<file path="config.mk">
export PLATFORM = asap7
export DESIGN_NAME = mux_nto1_scan
export DESIGN_NICKNAME = d
export VERILOG_FILES = /design/src/rtl/mux_pkg.sv /design/src/rtl/mux_scan_ctrl.sv /design/src/rtl/mux_nto1_scan.sv
export SDC_FILE = /design/constraint.sdc
export NUM_CORES = 1
export LEC_CHECK = 0
export BUFFER_PORTS_ARGS = -buffer_cell BUFx2_ASAP7_75t_R
export CORE_MARGIN = 2
export CORE_UTILIZATION = 56
export CORNER = TC
export DETAILED_ROUTE_END_ITERATION = 8
export GPL_ROUTABILITY_DRIVEN = 0
export PLACE_DENSITY = 0.87
export SLEW_MARGIN = 5
export SYNTH_ARGS = -nofsm -noshare
export SYNTH_HDL_FRONTEND = slang
export SYNTH_SLANG_ARGS = --single-unit
</file>
<file path="constraint.sdc">
# times in ps, capacitances in fF
create_clock -name clk -period 760 [get_ports clk]
set_input_delay 76 -clock clk [delete_from_list [all_inputs] [get_ports clk]]
set_output_delay 76 -clock clk [all_outputs]
set_load 5 [all_outputs]
</file>
<file path="src/rtl/mux_pkg.sv">
// Shared types and helpers for the N:1 registered scanning multiplexer.
package mux_pkg;

  typedef enum logic {
    MODE_MANUAL = 1'b0,
    MODE_SCAN   = 1'b1
  } mux_mode_e;

  typedef enum logic {
    ST_MANUAL = 1'b0,
    ST_SCAN   = 1'b1
  } mux_state_e;

  // Width of a channel index; never narrower than one bit.
  function automatic int clog2_min1(input int n);
    return (n <= 2) ? 1 : $clog2(n);
  endfunction

endpackage

</file>
<file path="src/rtl/mux_scan_ctrl.sv">
// Channel sequencing for mux_nto1_scan: manual/scan FSM, dwell counting and channel skip.
// Optional MUX_CHANNEL_MASK_EN adds ch_mask; otherwise every channel is enabled.
module mux_scan_ctrl
  import mux_pkg::*;
#(
  parameter int  NUM_CH  = 4,
  parameter int  DWELL_W = 8,
  localparam int SEL_W   = clog2_min1(NUM_CH)
) (
  input  logic               clk,
  input  logic               rst,
  input  logic               mode,
  input  logic [SEL_W-1:0]   sel,
  input  logic [DWELL_W-1:0] dwell,
`ifdef MUX_CHANNEL_MASK_EN
  input  logic [NUM_CH-1:0]  ch_mask,
`endif
  input  logic               load,
  output logic [SEL_W-1:0]   act_ch,
  output logic               cap_en
);

  mux_state_e         state_q, state_d;
  logic [SEL_W-1:0]   cur_ch_q, cur_ch_d;
  logic [DWELL_W-1:0] dwell_cnt_q, dwell_cnt_d;
  logic [NUM_CH-1:0]  mask_s;
  logic [SEL_W-1:0]   scan_idx_s, adv_idx_s, first_s;
  logic               any_en_s, sel_ok_s;

`ifdef MUX_CHANNEL_MASK_EN
  assign mask_s = ch_mask;
`else
  assign mask_s = {NUM_CH{1'b1}};
`endif

  // First enabled channel at (incl=1) or after idx, wrapping; idx itself if none enabled.
  function automatic logic [SEL_W-1:0] find_next(input logic [SEL_W-1:0] idx,
                                                 input logic [NUM_CH-1:0] en,
                                                 input logic incl);
    logic [SEL_W-1:0] above, lowest;
    logic             above_ok, any_ok;
    above = idx; lowest = idx; above_ok = 1'b0; any_ok = 1'b0;
    for (int k = NUM_CH - 1; k >= 0; k--) begin
      if (en[k] && ((SEL_W'(k) > idx) || (incl && (SEL_W'(k) == idx)))) begin
        above    = SEL_W'(k);
        above_ok = 1'b1;
      end else begin
        above_ok = above_ok;
      end
      if (en[k]) begin
        lowest = SEL_W'(k);
        any_ok = 1'b1;
      end else begin
        any_ok = any_ok;
      end
    end
    return above_ok ? above : (any_ok ? lowest : idx);
  endfunction

  assign any_en_s   = |mask_s;
  assign scan_idx_s = find_next(cur_ch_q, mask_s, 1'b1);
  assign adv_idx_s  = find_next(scan_idx_s, mask_s, 1'b0);
  assign first_s    = find_next({SEL_W{1'b0}}, mask_s, 1'b1);

  // Manual select is usable only when in range and enabled.
  always_comb begin
    sel_ok_s = 1'b0;
    for (int k = 0; k < NUM_CH; k++) begin
      if ((sel == SEL_W'(k)) && mask_s[k]) begin
        sel_ok_s = 1'b1;
      end else begin
        sel_ok_s = sel_ok_s;
      end
    end
  end

  // Next-state and scan position; scan counters move only on an actual capture.
  always_comb begin
    state_d     = (mode == logic'(MODE_SCAN)) ? ST_SCAN : ST_MANUAL;
    cur_ch_d    = cur_ch_q;
    dwell_cnt_d = dwell_cnt_q;
    act_ch      = sel;
    cap_en      = 1'b0;
    case (state_q)
      ST_MANUAL: begin
        act_ch = sel;
        cap_en = sel_ok_s;
        if (state_d == ST_SCAN) begin
          cur_ch_d    = first_s;
          dwell_cnt_d = {DWELL_W{1'b0}};
        end else begin
          cur_ch_d    = cur_ch_q;
        end
      end
      ST_SCAN: begin
        act_ch = scan_idx_s;
        cap_en = any_en_s;
        if (load && any_en_s) begin
          // ">=" so a dwell lowered below the running count advances at once.
          if (dwell_cnt_q >= dwell) begin
            cur_ch_d    = adv_idx_s;
            dwell_cnt_d = {DWELL_W{1'b0}};
          end else begin
            cur_ch_d    = scan_idx_s;
            dwell_cnt_d = dwell_cnt_q + DWELL_W'(1);
          end
        end else begin
          cur_ch_d = cur_ch_q;
        end
      end
      default: begin
        state_d = ST_MANUAL;
      end
    endcase
  end

  // State, channel and dwell registers.
  always_ff @(posedge clk or posedge rst) begin
    if (rst) begin
      state_q     <= ST_MANUAL;
      cur_ch_q    <= {SEL_W{1'b0}};
      dwell_cnt_q <= {DWELL_W{1'b0}};
    end else begin
      state_q     <= state_d;
      cur_ch_q    <= cur_ch_d;
      dwell_cnt_q <= dwell_cnt_d;
    end
  end

endmodule

</file>
<file path="src/rtl/mux_nto1_scan.sv">
// Registered N-channel, W-bit multiplexer with auto-scan and valid/ready output.
// Optional MUX_CHANNEL_MASK_EN adds a per-channel enable mask (ch_mask).
module mux_nto1_scan
  import mux_pkg::*;
#(
  parameter int  NUM_CH  = 4,
  parameter int  DATA_W  = 8,
  parameter int  DWELL_W = 8,
  localparam int SEL_W   = clog2_min1(NUM_CH)
) (
  input  logic                     clk,
  input  logic                     rst,
  input  logic                     mode,
  input  logic [SEL_W-1:0]         sel,
  input  logic [DWELL_W-1:0]       dwell,
  input  logic [NUM_CH*DATA_W-1:0] ch_in,
`ifdef MUX_CHANNEL_MASK_EN
  input  logic [NUM_CH-1:0]        ch_mask,
`endif
  output logic [DATA_W-1:0]        out_data,
  output logic [SEL_W-1:0]         out_ch,
  output logic                     out_valid,
  input  logic                     out_ready
);

  logic [DATA_W-1:0] out_data_q, out_data_d, sel_data_s;
  logic [SEL_W-1:0]  out_ch_q, out_ch_d, act_ch_s;
  logic              out_valid_q, out_valid_d;
  logic              load_s, cap_en_s;

  assign load_s = !out_valid_q || out_ready;

  mux_scan_ctrl #(
    .NUM_CH  (NUM_CH),
    .DWELL_W (DWELL_W)
  ) u_ctrl (
    .clk     (clk),
    .rst     (rst),
    .mode    (mode),
    .sel     (sel),
    .dwell   (dwell),
`ifdef MUX_CHANNEL_MASK_EN
    .ch_mask (ch_mask),
`endif
    .load    (load_s),
    .act_ch  (act_ch_s),
    .cap_en  (cap_en_s)
  );

  // Bounded channel select; an out-of-range index yields zero rather than X.
  always_comb begin
    sel_data_s = {DATA_W{1'b0}};
    for (int k = 0; k < NUM_CH; k++) begin
      if (act_ch_s == SEL_W'(k)) begin
        sel_data_s = ch_in[k*DATA_W +: DATA_W];
      end else begin
        sel_data_s = sel_data_s;
      end
    end
  end

  // Output slice: capture on a free slot, otherwise hold the pending word.
  always_comb begin
    out_data_d  = out_data_q;
    out_ch_d    = out_ch_q;
    out_valid_d = out_valid_q;
    if (load_s) begin
      if (cap_en_s) begin
        out_data_d  = sel_data_s;
        out_ch_d    = act_ch_s;
        out_valid_d = 1'b1;
      end else begin
        out_valid_d = 1'b0;
      end
    end else begin
      out_valid_d = out_valid_q;
    end
  end

  // Output registers.
  always_ff @(posedge clk or posedge rst) begin
    if (rst) begin
      out_data_q  <= {DATA_W{1'b0}};
      out_ch_q    <= {SEL_W{1'b0}};
      out_valid_q <= 1'b0;
    end else begin
      out_data_q  <= out_data_d;
      out_ch_q    <= out_ch_d;
      out_valid_q <= out_valid_d;
    end
  end

  assign out_data  = out_data_q;
  assign out_ch    = out_ch_q;
  assign out_valid = out_valid_q;

endmodule

</file>
==> results of run 1 <==
## layout make-up
type                    count  area [sq um]
tie cells                  23         1.006
inverters                  19        0.8311
well taps                  44         1.283
flip-flops and latches     22         8.340
multi-input cells         120         12.83
clock buffers               4        0.3937
fillers                   209         8.442
repair buffers             56         4.082
## stage by stage
| stage | hold WS (ps) | power [W] |
|---|---|---|
| after floorplan | 65.62 | 0.00006766 |
| after CTS | 28.33 | 0.00009589 |
| after global placement | 71.05 | 0.00007723 |
| after global routing | 25.62 | 0.00009927 |
| final | 29.90 | 0.00009540 |
| after detailed placement | 70.83 | 0.00007754 |
## placed cells by master (no fill, tap or decap), types with 2 or more instances in the layout
| cell type | count |
|---|---|
| AO21x2_ASAP7_75t_R | 4 |
| OA22x2_ASAP7_75t_R | 8 |
| OR2x2_ASAP7_75t_R | 5 |
| OR4x1_ASAP7_75t_R | 3 |
| AO32x1_ASAP7_75t_R | 6 |
| NAND2x1_ASAP7_75t_R | 8 |
| OA21x2_ASAP7_75t_R | 6 |
| TIEHIx1_ASAP7_75t_R | 23 |
| MAJx2_ASAP7_75t_R | 2 |
| AND3x1_ASAP7_75t_R | 16 |
| DFFASRHQNx1_ASAP7_75t_R | 22 |
| NAND2x2_ASAP7_75t_R | 2 |
| AOI21x1_ASAP7_75t_R | 3 |
| INVx1_ASAP7_75t_R | 19 |
| XNOR2x2_ASAP7_75t_R | 6 |
| BUFx2_ASAP7_75t_R | 59 |
| AND2x2_ASAP7_75t_R | 7 |
| NOR2x1_ASAP7_75t_R | 4 |
| OA211x2_ASAP7_75t_R | 5 |
| AO21x1_ASAP7_75t_R | 14 |
| XNOR2x1_ASAP7_75t_R | 2 |
| OR3x1_ASAP7_75t_R | 7 |
| AND4x1_ASAP7_75t_R | 5 |
## Yosys cell counts
cell	n	area, sq um
NAND2x2_ASAP7_75t_R	2	0.2916
AOI211x1_ASAP7_75t_R	1	0.1750
OR2x2_ASAP7_75t_R	5	0.4374
BUFx2_ASAP7_75t_R	2	0.1458
AND5x1_ASAP7_75t_R	1	0.1166
AOI21x1_ASAP7_75t_R	3	0.3499
AO22x1_ASAP7_75t_R	1	0.1312
AND2x2_ASAP7_75t_R	7	0.6124
NAND2x1_ASAP7_75t_R	8	0.6998
NOR3x1_ASAP7_75t_R	1	0.1604
DFFASRHQNx1_ASAP7_75t_R	22	8.340
AND2x4_ASAP7_75t_R	1	0.1458
AO221x1_ASAP7_75t_R	1	0.1458
AO32x1_ASAP7_75t_R	6	0.6998
MAJx2_ASAP7_75t_R	2	0.2624
OR3x1_ASAP7_75t_R	7	0.6124
OR4x1_ASAP7_75t_R	3	0.3062
INVx1_ASAP7_75t_R	19	0.8311
XNOR2x2_ASAP7_75t_R	6	0.9623
XNOR2x1_ASAP7_75t_R	2	0.3499
AO21x1_ASAP7_75t_R	14	1.225
BUFx6f_ASAP7_75t_R	3	0.4374
AND3x1_ASAP7_75t_R	16	1.400
AND4x1_ASAP7_75t_R	5	0.5103
OA21x2_ASAP7_75t_R	6	0.6124
OA22x2_ASAP7_75t_R	8	1.166
OA211x2_ASAP7_75t_R	5	0.5832
AO21x2_ASAP7_75t_R	4	0.4082
OAI21x1_ASAP7_75t_R	1	0.1166
TIEHIx1_ASAP7_75t_R	1	0.04374
NOR2x1_ASAP7_75t_R	4	0.3499
## how the worst max path moves through the flow
stage / startpoint / to / slack [ps] / depth (start not counted)
floorplan: u_ctrl.dwell_cnt_q[5] / u_ctrl.cur_ch_q[0] / 503 / 5
global placement: u_ctrl.state_q / out_data[3] / 477 / 5
detailed placement: u_ctrl.state_q / out_data[3] / 473 / 5
CTS: u_ctrl.state_q / out_data[3] / 467 / 5
global route: u_ctrl.state_q / out_data[3] / 460 / 5
finish: u_ctrl.state_q / out_data[3] / 467 / 5
## power by group through the flow
stage          sequential [W]  clock (W)  combinational, W
5_1_grt             0.0000354  0.0000206         0.0000433
2_1_floorplan       0.0000354          0         0.0000323
3_5_place_dp        0.0000361          0         0.0000415
4_1_cts             0.0000351  0.0000192         0.0000416
6_report            0.0000351  0.0000188         0.0000414
3_3_place_gp        0.0000360          0         0.0000412
## metal layers
layer	vias to the layer above	share of wire, %
M4	43	11
M6	0	0
M1	727	-
M2	932	33
M5	0	12
M7	-	0
M3	147	44
## state kept, by name, indices dropped and copies added, names as in the netlist
signal and count:
out_valid 1, u_ctrl.state_q 1, out_data 8, out_ch 2, u_ctrl.dwell_cnt_q 8, u_ctrl.cur_ch_q 2
## worst max-delay path: cells and delay by family, from the launching register on
kind / cells / cell delay, ps
AO/OA/AOI/OAI: 2 / 60
flip-flops: 1 / 101
AND/OR/NAND/NOR: 3 / 128
## cell families (layout without fill, tap and decap cells)
family	count (synthesis)	in the layout
buf+inv	24	79
fa+ha+maj	2	2
xor+xnor	8	8
other cells	1	23
compound gates	50	50
simple gates	60	60
flops	22	22
==> impl_metrics.env, run 1 <==
export IMPL_drt_pre_antenna_iters=3
export IMPL_inserted_clock_buffers=3
export IMPL_setup_viol=0
export IMPL_fin_ws_ps=467.0
export IMPL_grt_overflow=0
export IMPL_dr_total_vias=1849
export IMPL_h_tree_level_count=1
export IMPL_worst_hold_path_endpoint="u_ctrl.state_q"
export IMPL_finClkSkew_ps=4.359
export IMPL_number_of_library_cell_types_mapped_by_synthesis=31
export IMPL_postCtsSetupRepairBufs=0
export IMPL_global_route_usage_total_pct=5.853
export IMPL_switchingPower_w=0.00003499
export IMPL_critical_path_endpoint_type="flip-flop"
export IMPL_area_growth_pct=27.13
export IMPL_layout_drive_gt1_share_pct=43.44
export IMPL_final_max_slew_viol_count=0
export IMPL_ys_seq_elements=22
export IMPL_power_static_leakage_nw=19.85
export IMPL_post_place_cells=284
export IMPL_netlist_area_sq_um=22.63
export IMPL_m4_wirelength_um=58
export IMPL_wl_per_cell_um=1.795
export IMPL_num_clock_sinks=22
export IMPL_fp_dieArea_sq_um=107.2
export IMPL_clock_tree_root_cell="BUFx2_ASAP7_75t_R"
export IMPL_crit_path_cell_trace="NAND2x1 -> NAND2x1 -> AND2x2 -> OA211x2 -> AO21x2"
export IMPL_r2r_slack_ps=467
export IMPL_first_global_vias=1810
export IMPL_floorplan_initialDensity_pct=60.81
export IMPL_final_util_pct=77.31
export IMPL_worst_path_largest_cell_delay_ps=101
export IMPL_fin_tns_setup_ps=0
export IMPL_internal_power_w=0.00006039
export IMPL_globalRoutem4Util_pct=2.178
export IMPL_largest_net_degree_at_the_start_of_global_routing=23
export IMPL_final_nets=291
export IMPL_highest_achievable_clock_rate_ghz=3.413
export IMPL_drt_drc_violations_left=0
export IMPL_detailedPlacementHpwl_um=439.2
export IMPL_path_class="flip-flop to flip-flop"
export IMPL_slew_headroom_pct=42.97
export IMPL_rsz0062_at_grt="false"
export IMPL_hold_path_startpoint="mode"
export IMPL_clkSlewWorstSetupHoldPaths_ps=37
export IMPL_drt_iter0_drc=37
export IMPL_placement_rows=22
export IMPL_critical_path_startpoint_type="flip-flop"
export IMPL_synth_compound_area_share_pct=24.81
export IMPL_cts_root_to_sink_buffers=2
export IMPL_postLayoutCellArea_sq_um=28.77
export IMPL_finalHoldViolations=0
export IMPL_synth_comb_area_leader="simple AND/OR/NAND/NOR gates"
export IMPL_comb_power_share_pct=43.4
export IMPL_final_period_utilization_pct=38.55
export IMPL_drt_total_wl_um=517
export IMPL_swShare_pct=36.67
export IMPL_yosysSeqAreaShare_pct=36.86
export IMPL_dpl_instance_area_sq_um=28.37
export IMPL_io_pin_count=57
export IMPL_yosys_warnings=1
export IMPL_ctsResizeCount=0
export IMPL_postSynthAreaPerCell_sq_um=0.1355
export IMPL_drt_vias_per_instance=6.420
export IMPL_largest_vdd_supply_drop_v=0.001069
export IMPL_terminus_of_the_critical_flop_to_flop_path="out_data[3]"
export IMPL_place_port_buffers=56
export IMPL_min_path_cells=1
export IMPL_max_cap_violations=0
export IMPL_place_worst_setup_slack_ps=473.2
export IMPL_cp_data_arrival_time_ps=339
export IMPL_clkLatencyLatePin_ps=49
export IMPL_final_cell_count_no_fill=288
export IMPL_clock_period_minus_final_worst_setup_slack_ps=293.0
export IMPL_placeable_core_region_sq_um=37.21
export IMPL_power_density_nw_per_um2=3316
export IMPL_worst_endpoint_required_ps=806
export IMPL_worstHoldPathType="input pin to flip-flop"
export IMPL_die_height_um=10.36
export IMPL_gr_usage_m2_pct=11.68
export IMPL_grt_most_used_layer="M2"
export IMPL_chipWidth_um=10.36
export IMPL_timing_critical_path_mode_cell="NAND2x1_ASAP7_75t_R"
export IMPL_synth_cells=167
export IMPL_adder_cell_fraction_of_synth_area_pct=1.160
export IMPL_antennaDiodeCount=0
export IMPL_cp_max_fo=10
export IMPL_timing_worst_slew_pin_value_ps=182.5
export IMPL_power_clock_fraction_pct=19.7
export IMPL_detail_route_antenna_nets=0
export IMPL_yosys_area_share_xor_xnor_pct=5.799
export IMPL_length_of_routed_wiring_on_m2_um=171
export IMPL_worstReg2RegStart="u_ctrl.state_q"
export IMPL_ctsHoldBuffers=0
export IMPL_grt_util_m3_pct=10.55
export IMPL_first_pass_grt_wire_length_um=827
export IMPL_status="complete, no violations"
export IMPL_tritoncts="built"
export IMPL_p_seq_share_pct=36.8
export IMPL_yosys_area_share_simple_pct=24.94
export IMPL_ff2ff_path_depth=5
export IMPL_routed_wire_length_on_m3_um=227
export IMPL_critPathSlowestCell="DFFASRHQNx1_ASAP7_75t_R"
No activity file was read; power rests on OpenSTA's default activity.
==> run 2: changes to the inputs <==
--- a/config.mk
+++ b/config.mk
@@ -7,11 +7,11 @@
 export LEC_CHECK = 0
 export BUFFER_PORTS_ARGS = -buffer_cell BUFx2_ASAP7_75t_R
 export CORE_MARGIN = 2
-export CORE_UTILIZATION = 56
+export CORE_UTILIZATION = 52
 export CORNER = TC
 export DETAILED_ROUTE_END_ITERATION = 8
 export GPL_ROUTABILITY_DRIVEN = 0
-export PLACE_DENSITY = 0.87
+export PLACE_DENSITY = 0.82
 export SLEW_MARGIN = 5
 export SYNTH_ARGS = -nofsm -noshare
 export SYNTH_HDL_FRONTEND = slang
==> constraint.sdc (replaced) <==
# times in ps, capacitances in fF
create_clock -name clk -period 286 [get_ports clk]
set_input_delay 28.6 -clock clk [delete_from_list [all_inputs] [get_ports clk]]
set_output_delay 28.6 -clock clk [all_outputs]
set_load 5 [all_outputs]
==> impl_metrics.env, run 2 (synthesis results as in run 1) <==
export IMPL_status="complete, no violations"
export IMPL_finClkSkew_ps=4.092
export IMPL_path_class="flip-flop to flip-flop"
export IMPL_fillerInstances=238
export IMPL_largest_net_degree_at_the_start_of_global_routing=23
export IMPL_max_cap_violations=0
export IMPL_power_clock_fraction_pct=16.2
export IMPL_ctsResizeCount=0
export IMPL_first_pass_grt_wire_length_um=859
export IMPL_drt_vias_per_instance=6.547
export IMPL_timing_worst_slew_pin_value_ps=180.3
export IMPL_final_period_utilization_pct=95.07
export IMPL_first_global_vias=1704
export IMPL_critical_path_startpoint_type="flip-flop"
export IMPL_routed_wire_length_on_m3_um=241
export IMPL_placement_rows=23
export IMPL_internal_power_w=0.0001521
export IMPL_highest_achievable_clock_rate_ghz=3.678
export IMPL_postLayoutCellArea_sq_um=29.28
export IMPL_length_of_routed_wiring_on_m2_um=217
export IMPL_clock_tree_root_cell="BUFx2_ASAP7_75t_R"
export IMPL_antennaDiodeCount=0
export IMPL_dpl_instance_area_sq_um=28.84
export IMPL_drt_drc_violations_left=0
export IMPL_post_place_cells=290
export IMPL_detailedPlacementHpwl_um=453.7
export IMPL_wl_per_cell_um=1.855
export IMPL_cts_root_to_sink_buffers=2
export IMPL_fin_tns_setup_ps=0
export IMPL_h_tree_level_count=1
export IMPL_floorplan_initialDensity_pct=55.77
export IMPL_worst_endpoint_required_ps=318
export IMPL_power_density_nw_per_um2=8460
export IMPL_global_route_usage_total_pct=5.865
export IMPL_setup_viol=0
export IMPL_dr_total_vias=1938
export IMPL_cp_data_arrival_time_ps=304
export IMPL_multiInputGateArea_sq_um=12.83
export IMPL_commonest_cells_after_routing_fill_and_taps_aside="61 x BUFx2_ASAP7_75t_R, 23 x TIEHIx1_ASAP7_75t_R, 22 x DFFASRHQNx1_ASAP7_75t_R"
export IMPL_swShare_pct=38.59
export IMPL_critical_path_endpoint_type="flip-flop"
export IMPL_cp_max_fo=10
export IMPL_worstHoldPathType="input pin to flip-flop"
export IMPL_clkSlewWorstSetupHoldPaths_ps=37
export IMPL_drt_iter0_drc=42
export IMPL_r2r_slack_ps=14
export IMPL_layout_drive_gt1_share_pct=44.80
export IMPL_chipWidth_um=10.60
export IMPL_final_seq_area_sq_um=8.340
export IMPL_tritoncts="built"
export IMPL_rsz0062_at_grt="false"
export IMPL_num_clock_sinks=22
export IMPL_slew_headroom_pct=43.66
export IMPL_fp_dieArea_sq_um=112.3
export IMPL_mostFrequentLayoutCell="BUFx2_ASAP7_75t_R"
export IMPL_switchingPower_w=0.00009557
export IMPL_drt_total_wl_um=549
export IMPL_final_cell_count_no_fill=296
export IMPL_grt_overflow=0
export IMPL_final_nets=297
export IMPL_clkLatencyLatePin_ps=48
export IMPL_drt_pre_antenna_iters=3
export IMPL_m4_wirelength_um=60
export IMPL_final_max_slew_viol_count=0
export IMPL_largest_vdd_supply_drop_v=0.002635
export IMPL_finalHoldViolations=0
export IMPL_place_port_buffers=56
export IMPL_io_pin_count=57
export IMPL_die_height_um=10.60
export IMPL_comb_power_share_pct=46.8
export IMPL_area_growth_pct=29.38
export IMPL_clock_period_minus_final_worst_setup_slack_ps=271.9
export IMPL_p_seq_share_pct=37.0
export IMPL_detail_route_antenna_nets=0
export IMPL_inserted_clock_buffers=3
export IMPL_placeable_core_region_sq_um=40.58
export IMPL_power_static_leakage_nw=20.51
## run 2: per-stage QoR
step,util [%],hold slack (ps),setup slack [ps],total power (W)
floorplan,-,18.22,29.30,0.0001798
global placement,71.07,42.55,25.20,0.0002083
detailed placement,71.07,42.18,25.25,0.0002089
CTS,72.15,13.39,18.52,0.0002483
global route,72.15,13.62,11.72,0.0002570
finish,72.15,14.12,14.11,0.0002477
## run 2: power groups by stage
stage	combinational (W)	clock (W)	sequential (W)
finish	0.000116	0.0000401	0.0000916
global route	0.000120	0.0000446	0.0000921
CTS	0.000116	0.0000410	0.0000916
detailed placement	0.000115	0	0.0000941
global placement	0.000114	0	0.0000941
floorplan	0.0000858	0	0.0000940
## run 2: critical path, stage by stage (launching register included)
cell	delay, ps
DFFASRHQNx1_ASAP7_75t_R	66
BUFx6f_ASAP7_75t_R	27
OR2x2_ASAP7_75t_R	39
NAND2x2_ASAP7_75t_R	34
AND2x2_ASAP7_75t_R	38
OA211x2_ASAP7_75t_R	31
AO21x2_ASAP7_75t_R	17
## run 2: repair_timing
item                      in CTS  in global routing
hold endpoints to repair       2                  0
setup buffers                  0                  0
hold buffers                   2                  0
## run 2: area by class of cell
type / instances / area share (%)
clock inverter: 1 / 0.2490
tie: 23 / 3.436
clock buffer: 3 / 0.7470
multi-input combinational: 120 / 43.82
tap: 46 / 4.582
timing repair buffer: 62 / 15.84
inverter: 19 / 2.839
sequential: 22 / 28.49
## run 2: final timing paths
check | startpoint | to | cells after the start
worst max-delay path | u_ctrl.state_q | out_data[3] | 6
worst min-delay path | mode | u_ctrl.dwell_cnt_q[5] | 3
worst max register to register | u_ctrl.state_q | out_data[3] | 6
worst min register to register | out_ch[0] | out_ch[0] | 2
max in group asynchronous | rst | u_ctrl.dwell_cnt_q[5] | 2
min in group asynchronous | rst | out_ch[0] | 2
## run 2: layer usage
metal	up-vias	global-route usage (%)	share of wire, %
M7	-	0	0
M6	0	0	0
M5	0	2.110	5.3
M4	33	1.909	11
M3	147	10.58	44
M2	1019	14.10	40
M1	739	-	-
==> run 3: changes to the inputs <==
--- a/config.mk
+++ b/config.mk
@@ -5,9 +5,10 @@
 export SDC_FILE = /design/constraint.sdc
 export NUM_CORES = 1
 export LEC_CHECK = 0
+export ABC_AREA = 1
 export BUFFER_PORTS_ARGS = -buffer_cell BUFx2_ASAP7_75t_R
 export CORE_MARGIN = 2
-export CORE_UTILIZATION = 52
+export CORE_UTILIZATION = 53
 export CORNER = TC
 export DETAILED_ROUTE_END_ITERATION = 8
 export GPL_ROUTABILITY_DRIVEN = 0
==> impl_metrics.env, run 3 <==
export IMPL_slew_headroom_pct=43.12
export IMPL_die_height_um=10.87
export IMPL_critical_path_endpoint_type="flip-flop"
export IMPL_final_cell_count_no_fill=344
export IMPL_placement_rows=24
export IMPL_largest_vdd_supply_drop_v=0.002357
export IMPL_fp_dieArea_sq_um=118.2
export IMPL_place_worst_setup_slack_ps=-1.601
export IMPL_num_clock_sinks=22
export IMPL_final_util_pct=74.44
export IMPL_cp_max_fo=9
export IMPL_antennaDiodeCount=0
export IMPL_critPathSlowestCell="DFFASRHQNx1_ASAP7_75t_R"
export IMPL_fin_total_pwr_w=0.0002769
export IMPL_finClkSkew_ps=4.397
export IMPL_final_seq_area_sq_um=8.340
export IMPL_ys_dominant_reg_cell="DFFASRHQNx1_ASAP7_75t_R"
export IMPL_yosysSeqAreaShare_pct=33.31
export IMPL_clock_period_minus_final_worst_setup_slack_ps=275.4
export IMPL_max_cap_violations=0
export IMPL_ys_seq_elements=22
export IMPL_drt_pre_antenna_iters=3
export IMPL_min_path_cells=5
export IMPL_finalHoldViolations=0
export IMPL_post_synth_top_area_fraction_pct=33.31
export IMPL_final_max_slew_viol_count=0
export IMPL_netlist_area_sq_um=25.03
export IMPL_crit_path_cell_trace="BUFx3 -> AOI21x1 -> NOR2x2 -> INVx5 -> OAI21x1 -> AOI211x1 -> OAI21x1 -> BUFx2"
export IMPL_yosys_warnings=1
export IMPL_first_global_vias=1953
export IMPL_clkLatencyLatePin_ps=49
export IMPL_synth_most_common_cell="INVx1_ASAP7_75t_R"
export IMPL_tritoncts="built"
export IMPL_clock_tree_root_cell="BUFx2_ASAP7_75t_R"
export IMPL_inserted_clock_buffers=3
export IMPL_cp_data_arrival_time_ps=324
export IMPL_post_place_cells=327
export IMPL_multiInputGateArea_sq_um=14.22
export IMPL_floorplan_initialDensity_pct=56.78
export IMPL_synth_common_cells="37 x INVx1_ASAP7_75t_R, 24 x AOI21x1_ASAP7_75t_R, 24 x NOR2x1_ASAP7_75t_R, 22 x DFFASRHQNx1_ASAP7_75t_R, 18 x OAI21x1_ASAP7_75t_R"
export IMPL_path_class="flip-flop to flip-flop"
export IMPL_place_port_buffers=56
export IMPL_global_route_usage_total_pct=5.451
export IMPL_finalHoldWorstSlack_ps=10.16
export IMPL_timing_critical_path_mode_cell="OAI21x1_ASAP7_75t_R"
export IMPL_drt_drc_violations_left=0
export IMPL_first_pass_grt_wire_length_um=870
export IMPL_r2r_slack_ps=11
export IMPL_largest_net_degree_at_the_start_of_global_routing=23
export IMPL_rsz0062_at_grt="false"
export IMPL_ctsResizeCount=0
export IMPL_worst_hold_path_endpoint="out_data[5]"
export IMPL_chipWidth_um=10.87
export IMPL_drt_vias_per_instance=5.817
export IMPL_ff2ff_path_depth=8
export IMPL_yosys_area_top_type="DFFASRHQNx1_ASAP7_75t_R"
export IMPL_synth_cells=201
export IMPL_fillerInstances=245
export IMPL_power_density_nw_per_um2=8437
export IMPL_worstReg2RegStart="u_ctrl.state_q"
export IMPL_terminus_of_the_critical_flop_to_flop_path="out_data[7]"
export IMPL_placeable_core_region_sq_um=44.09
export IMPL_commonest_cells_after_routing_fill_and_taps_aside="70 x BUFx2_ASAP7_75t_R, 37 x INVx1_ASAP7_75t_R, 24 x NOR2x1_ASAP7_75t_R, 24 x AOI21x1_ASAP7_75t_R, 23 x TIEHIx1_ASAP7_75t_R"
export IMPL_wl_per_cell_um=1.523
export IMPL_status="complete, no violations"
export IMPL_h_tree_level_count=1
export IMPL_final_nets=343
export IMPL_worstHoldPathType="input pin to flip-flop"
export IMPL_timing_worst_slew_pin_value_ps=182.0
export IMPL_postSynth_asyncResetShare_pct=100.0
export IMPL_path_buf_inv=3
export IMPL_cts_root_to_sink_buffers=2
export IMPL_hold_path_startpoint="ch_in[13]"
export IMPL_layout_drive_gt1_share_pct=35.81
export IMPL_dr_total_vias=2001
export IMPL_drt_iter0_drc=19
export IMPL_area_growth_pct=31.10
export IMPL_detailedPlacementHpwl_um=452.7
export IMPL_post_synth_main_area_contributors="DFFASRHQNx1_ASAP7_75t_R 33%, AOI21x1_ASAP7_75t_R 11%, NOR2x1_ASAP7_75t_R 8.4%"
export IMPL_cp_top_family="compound AO/OA/AOI/OAI gates"
export IMPL_fin_ws_ps=10.60
export IMPL_highest_achievable_clock_rate_ghz=3.631
export IMPL_critical_path_startpoint_type="flip-flop"
export IMPL_final_period_utilization_pct=96.29
export IMPL_grt_overflow=0
export IMPL_worst_endpoint_required_ps=335
export IMPL_worst_path_largest_cell_delay_ps=79
export IMPL_detail_route_antenna_nets=0
export IMPL_postSynthAreaPerCell_sq_um=0.1245
export IMPL_io_pin_count=57
export IMPL_number_of_library_cell_types_mapped_by_synthesis=27
export IMPL_drt_total_wl_um=524
export IMPL_mostFrequentLayoutCell="BUFx2_ASAP7_75t_R"
export IMPL_power_static_leakage_nw=23.19
export IMPL_clkSlewWorstSetupHoldPaths_ps=39
export IMPL_setup_viol=0
==> run 3: changes by cell type after synthesis, moves of 6 or more <==
cell	delta
AO21x1_ASAP7_75t_R	-11
OAI21x1_ASAP7_75t_R	+17
AND3x1_ASAP7_75t_R	-8
OA22x2_ASAP7_75t_R	-8
AOI21x1_ASAP7_75t_R	+21
INVx1_ASAP7_75t_R	+18
OAI22x1_ASAP7_75t_R	+7
NOR2x1_ASAP7_75t_R	+20
AO32x1_ASAP7_75t_R	-6
NAND2x1_ASAP7_75t_R	+9
OR3x1_ASAP7_75t_R	-6
==> run 3: worst max-delay path by stage <==
stage	endpoint	depth (start not counted)	slack, ps	from
finish	out_data[7]	8	11	u_ctrl.state_q
global route	out_data[7]	8	0.9	u_ctrl.state_q
CTS	out_data[7]	8	14	u_ctrl.state_q
detailed placement	u_ctrl.dwell_cnt_q[3]	8	-2	u_ctrl.state_q
global placement	u_ctrl.dwell_cnt_q[2]	7	3	u_ctrl.state_q
floorplan	u_ctrl.dwell_cnt_q[2]	8	26	u_ctrl.state_q
==> run 3: kinds of logic after synthesis <==
family	Yosys count	share of synthesized area (%)
compound gates	57	27.49
other cells	1	0.1747
xor+xnor	9	5.766
simple gates	65	23.53
buf+inv	47	9.726
flops	22	33.31
==> run 3: power by group <==
group          switching, W  internal [W]
registers         0.0000170     0.0000866
logic             0.0000763     0.0000559
clock network     0.0000286     0.0000124
total              0.000122      0.000155
==> run 3: final cells by class <==
type / instances / share of cell area [%]
Clock inverter: 1 / 0.2221
Tap cell: 48 / 4.265
Inverter: 40 / 5.598
Timing Repair Buffer: 76 / 17.46
Multi-Input combinational cell: 131 / 43.31
Clock buffer: 3 / 0.6664
Tie cell: 23 / 3.065
Sequential cell: 22 / 25.41
==> run 3: tightest hold or removal path: stages <==
cell and delay (ps):
BUFx2_ASAP7_75t_R 15, INVx1_ASAP7_75t_R 8, OAI22x1_ASAP7_75t_R 9, OAI21x1_ASAP7_75t_R 12, AOI21x1_ASAP7_75t_R 9
==> run 3: routing by layer <==
layer / GRT usage, % / routed length [um] / share of wire, % / vias to the layer above
M2: 10.57 / 174 / 33 / 1044
M1: - / - / - / 800
M3: 10.68 / 250 / 48 / 111
M6: 0 / 0 / 0 / 0
M4: 2.025 / 45 / 8.6 / 46
M7: 0 / 0 / 0 / -
M5: 3.375 / 54 / 10 / 0
==> run 3: what timing repair did <==
| action | in CTS | in global routing |
|---|---|---|
| hold endpoints to repair | 9 | 0 |
| hold buffers | 11 | 0 |
| setup buffers | 2 | 0 |
| setup endpoints to repair | 2 | 0 |
==> run 3: through the flow <==
step | cell area, sq um | setup TNS, ps
after global placement | 31.55 | 0
after floorplan | 26.00 | 0
after CTS | 32.82 | 0
final | 32.82 | 0
after detailed placement | 31.55 | -2.458
after global routing | 32.82 | 0
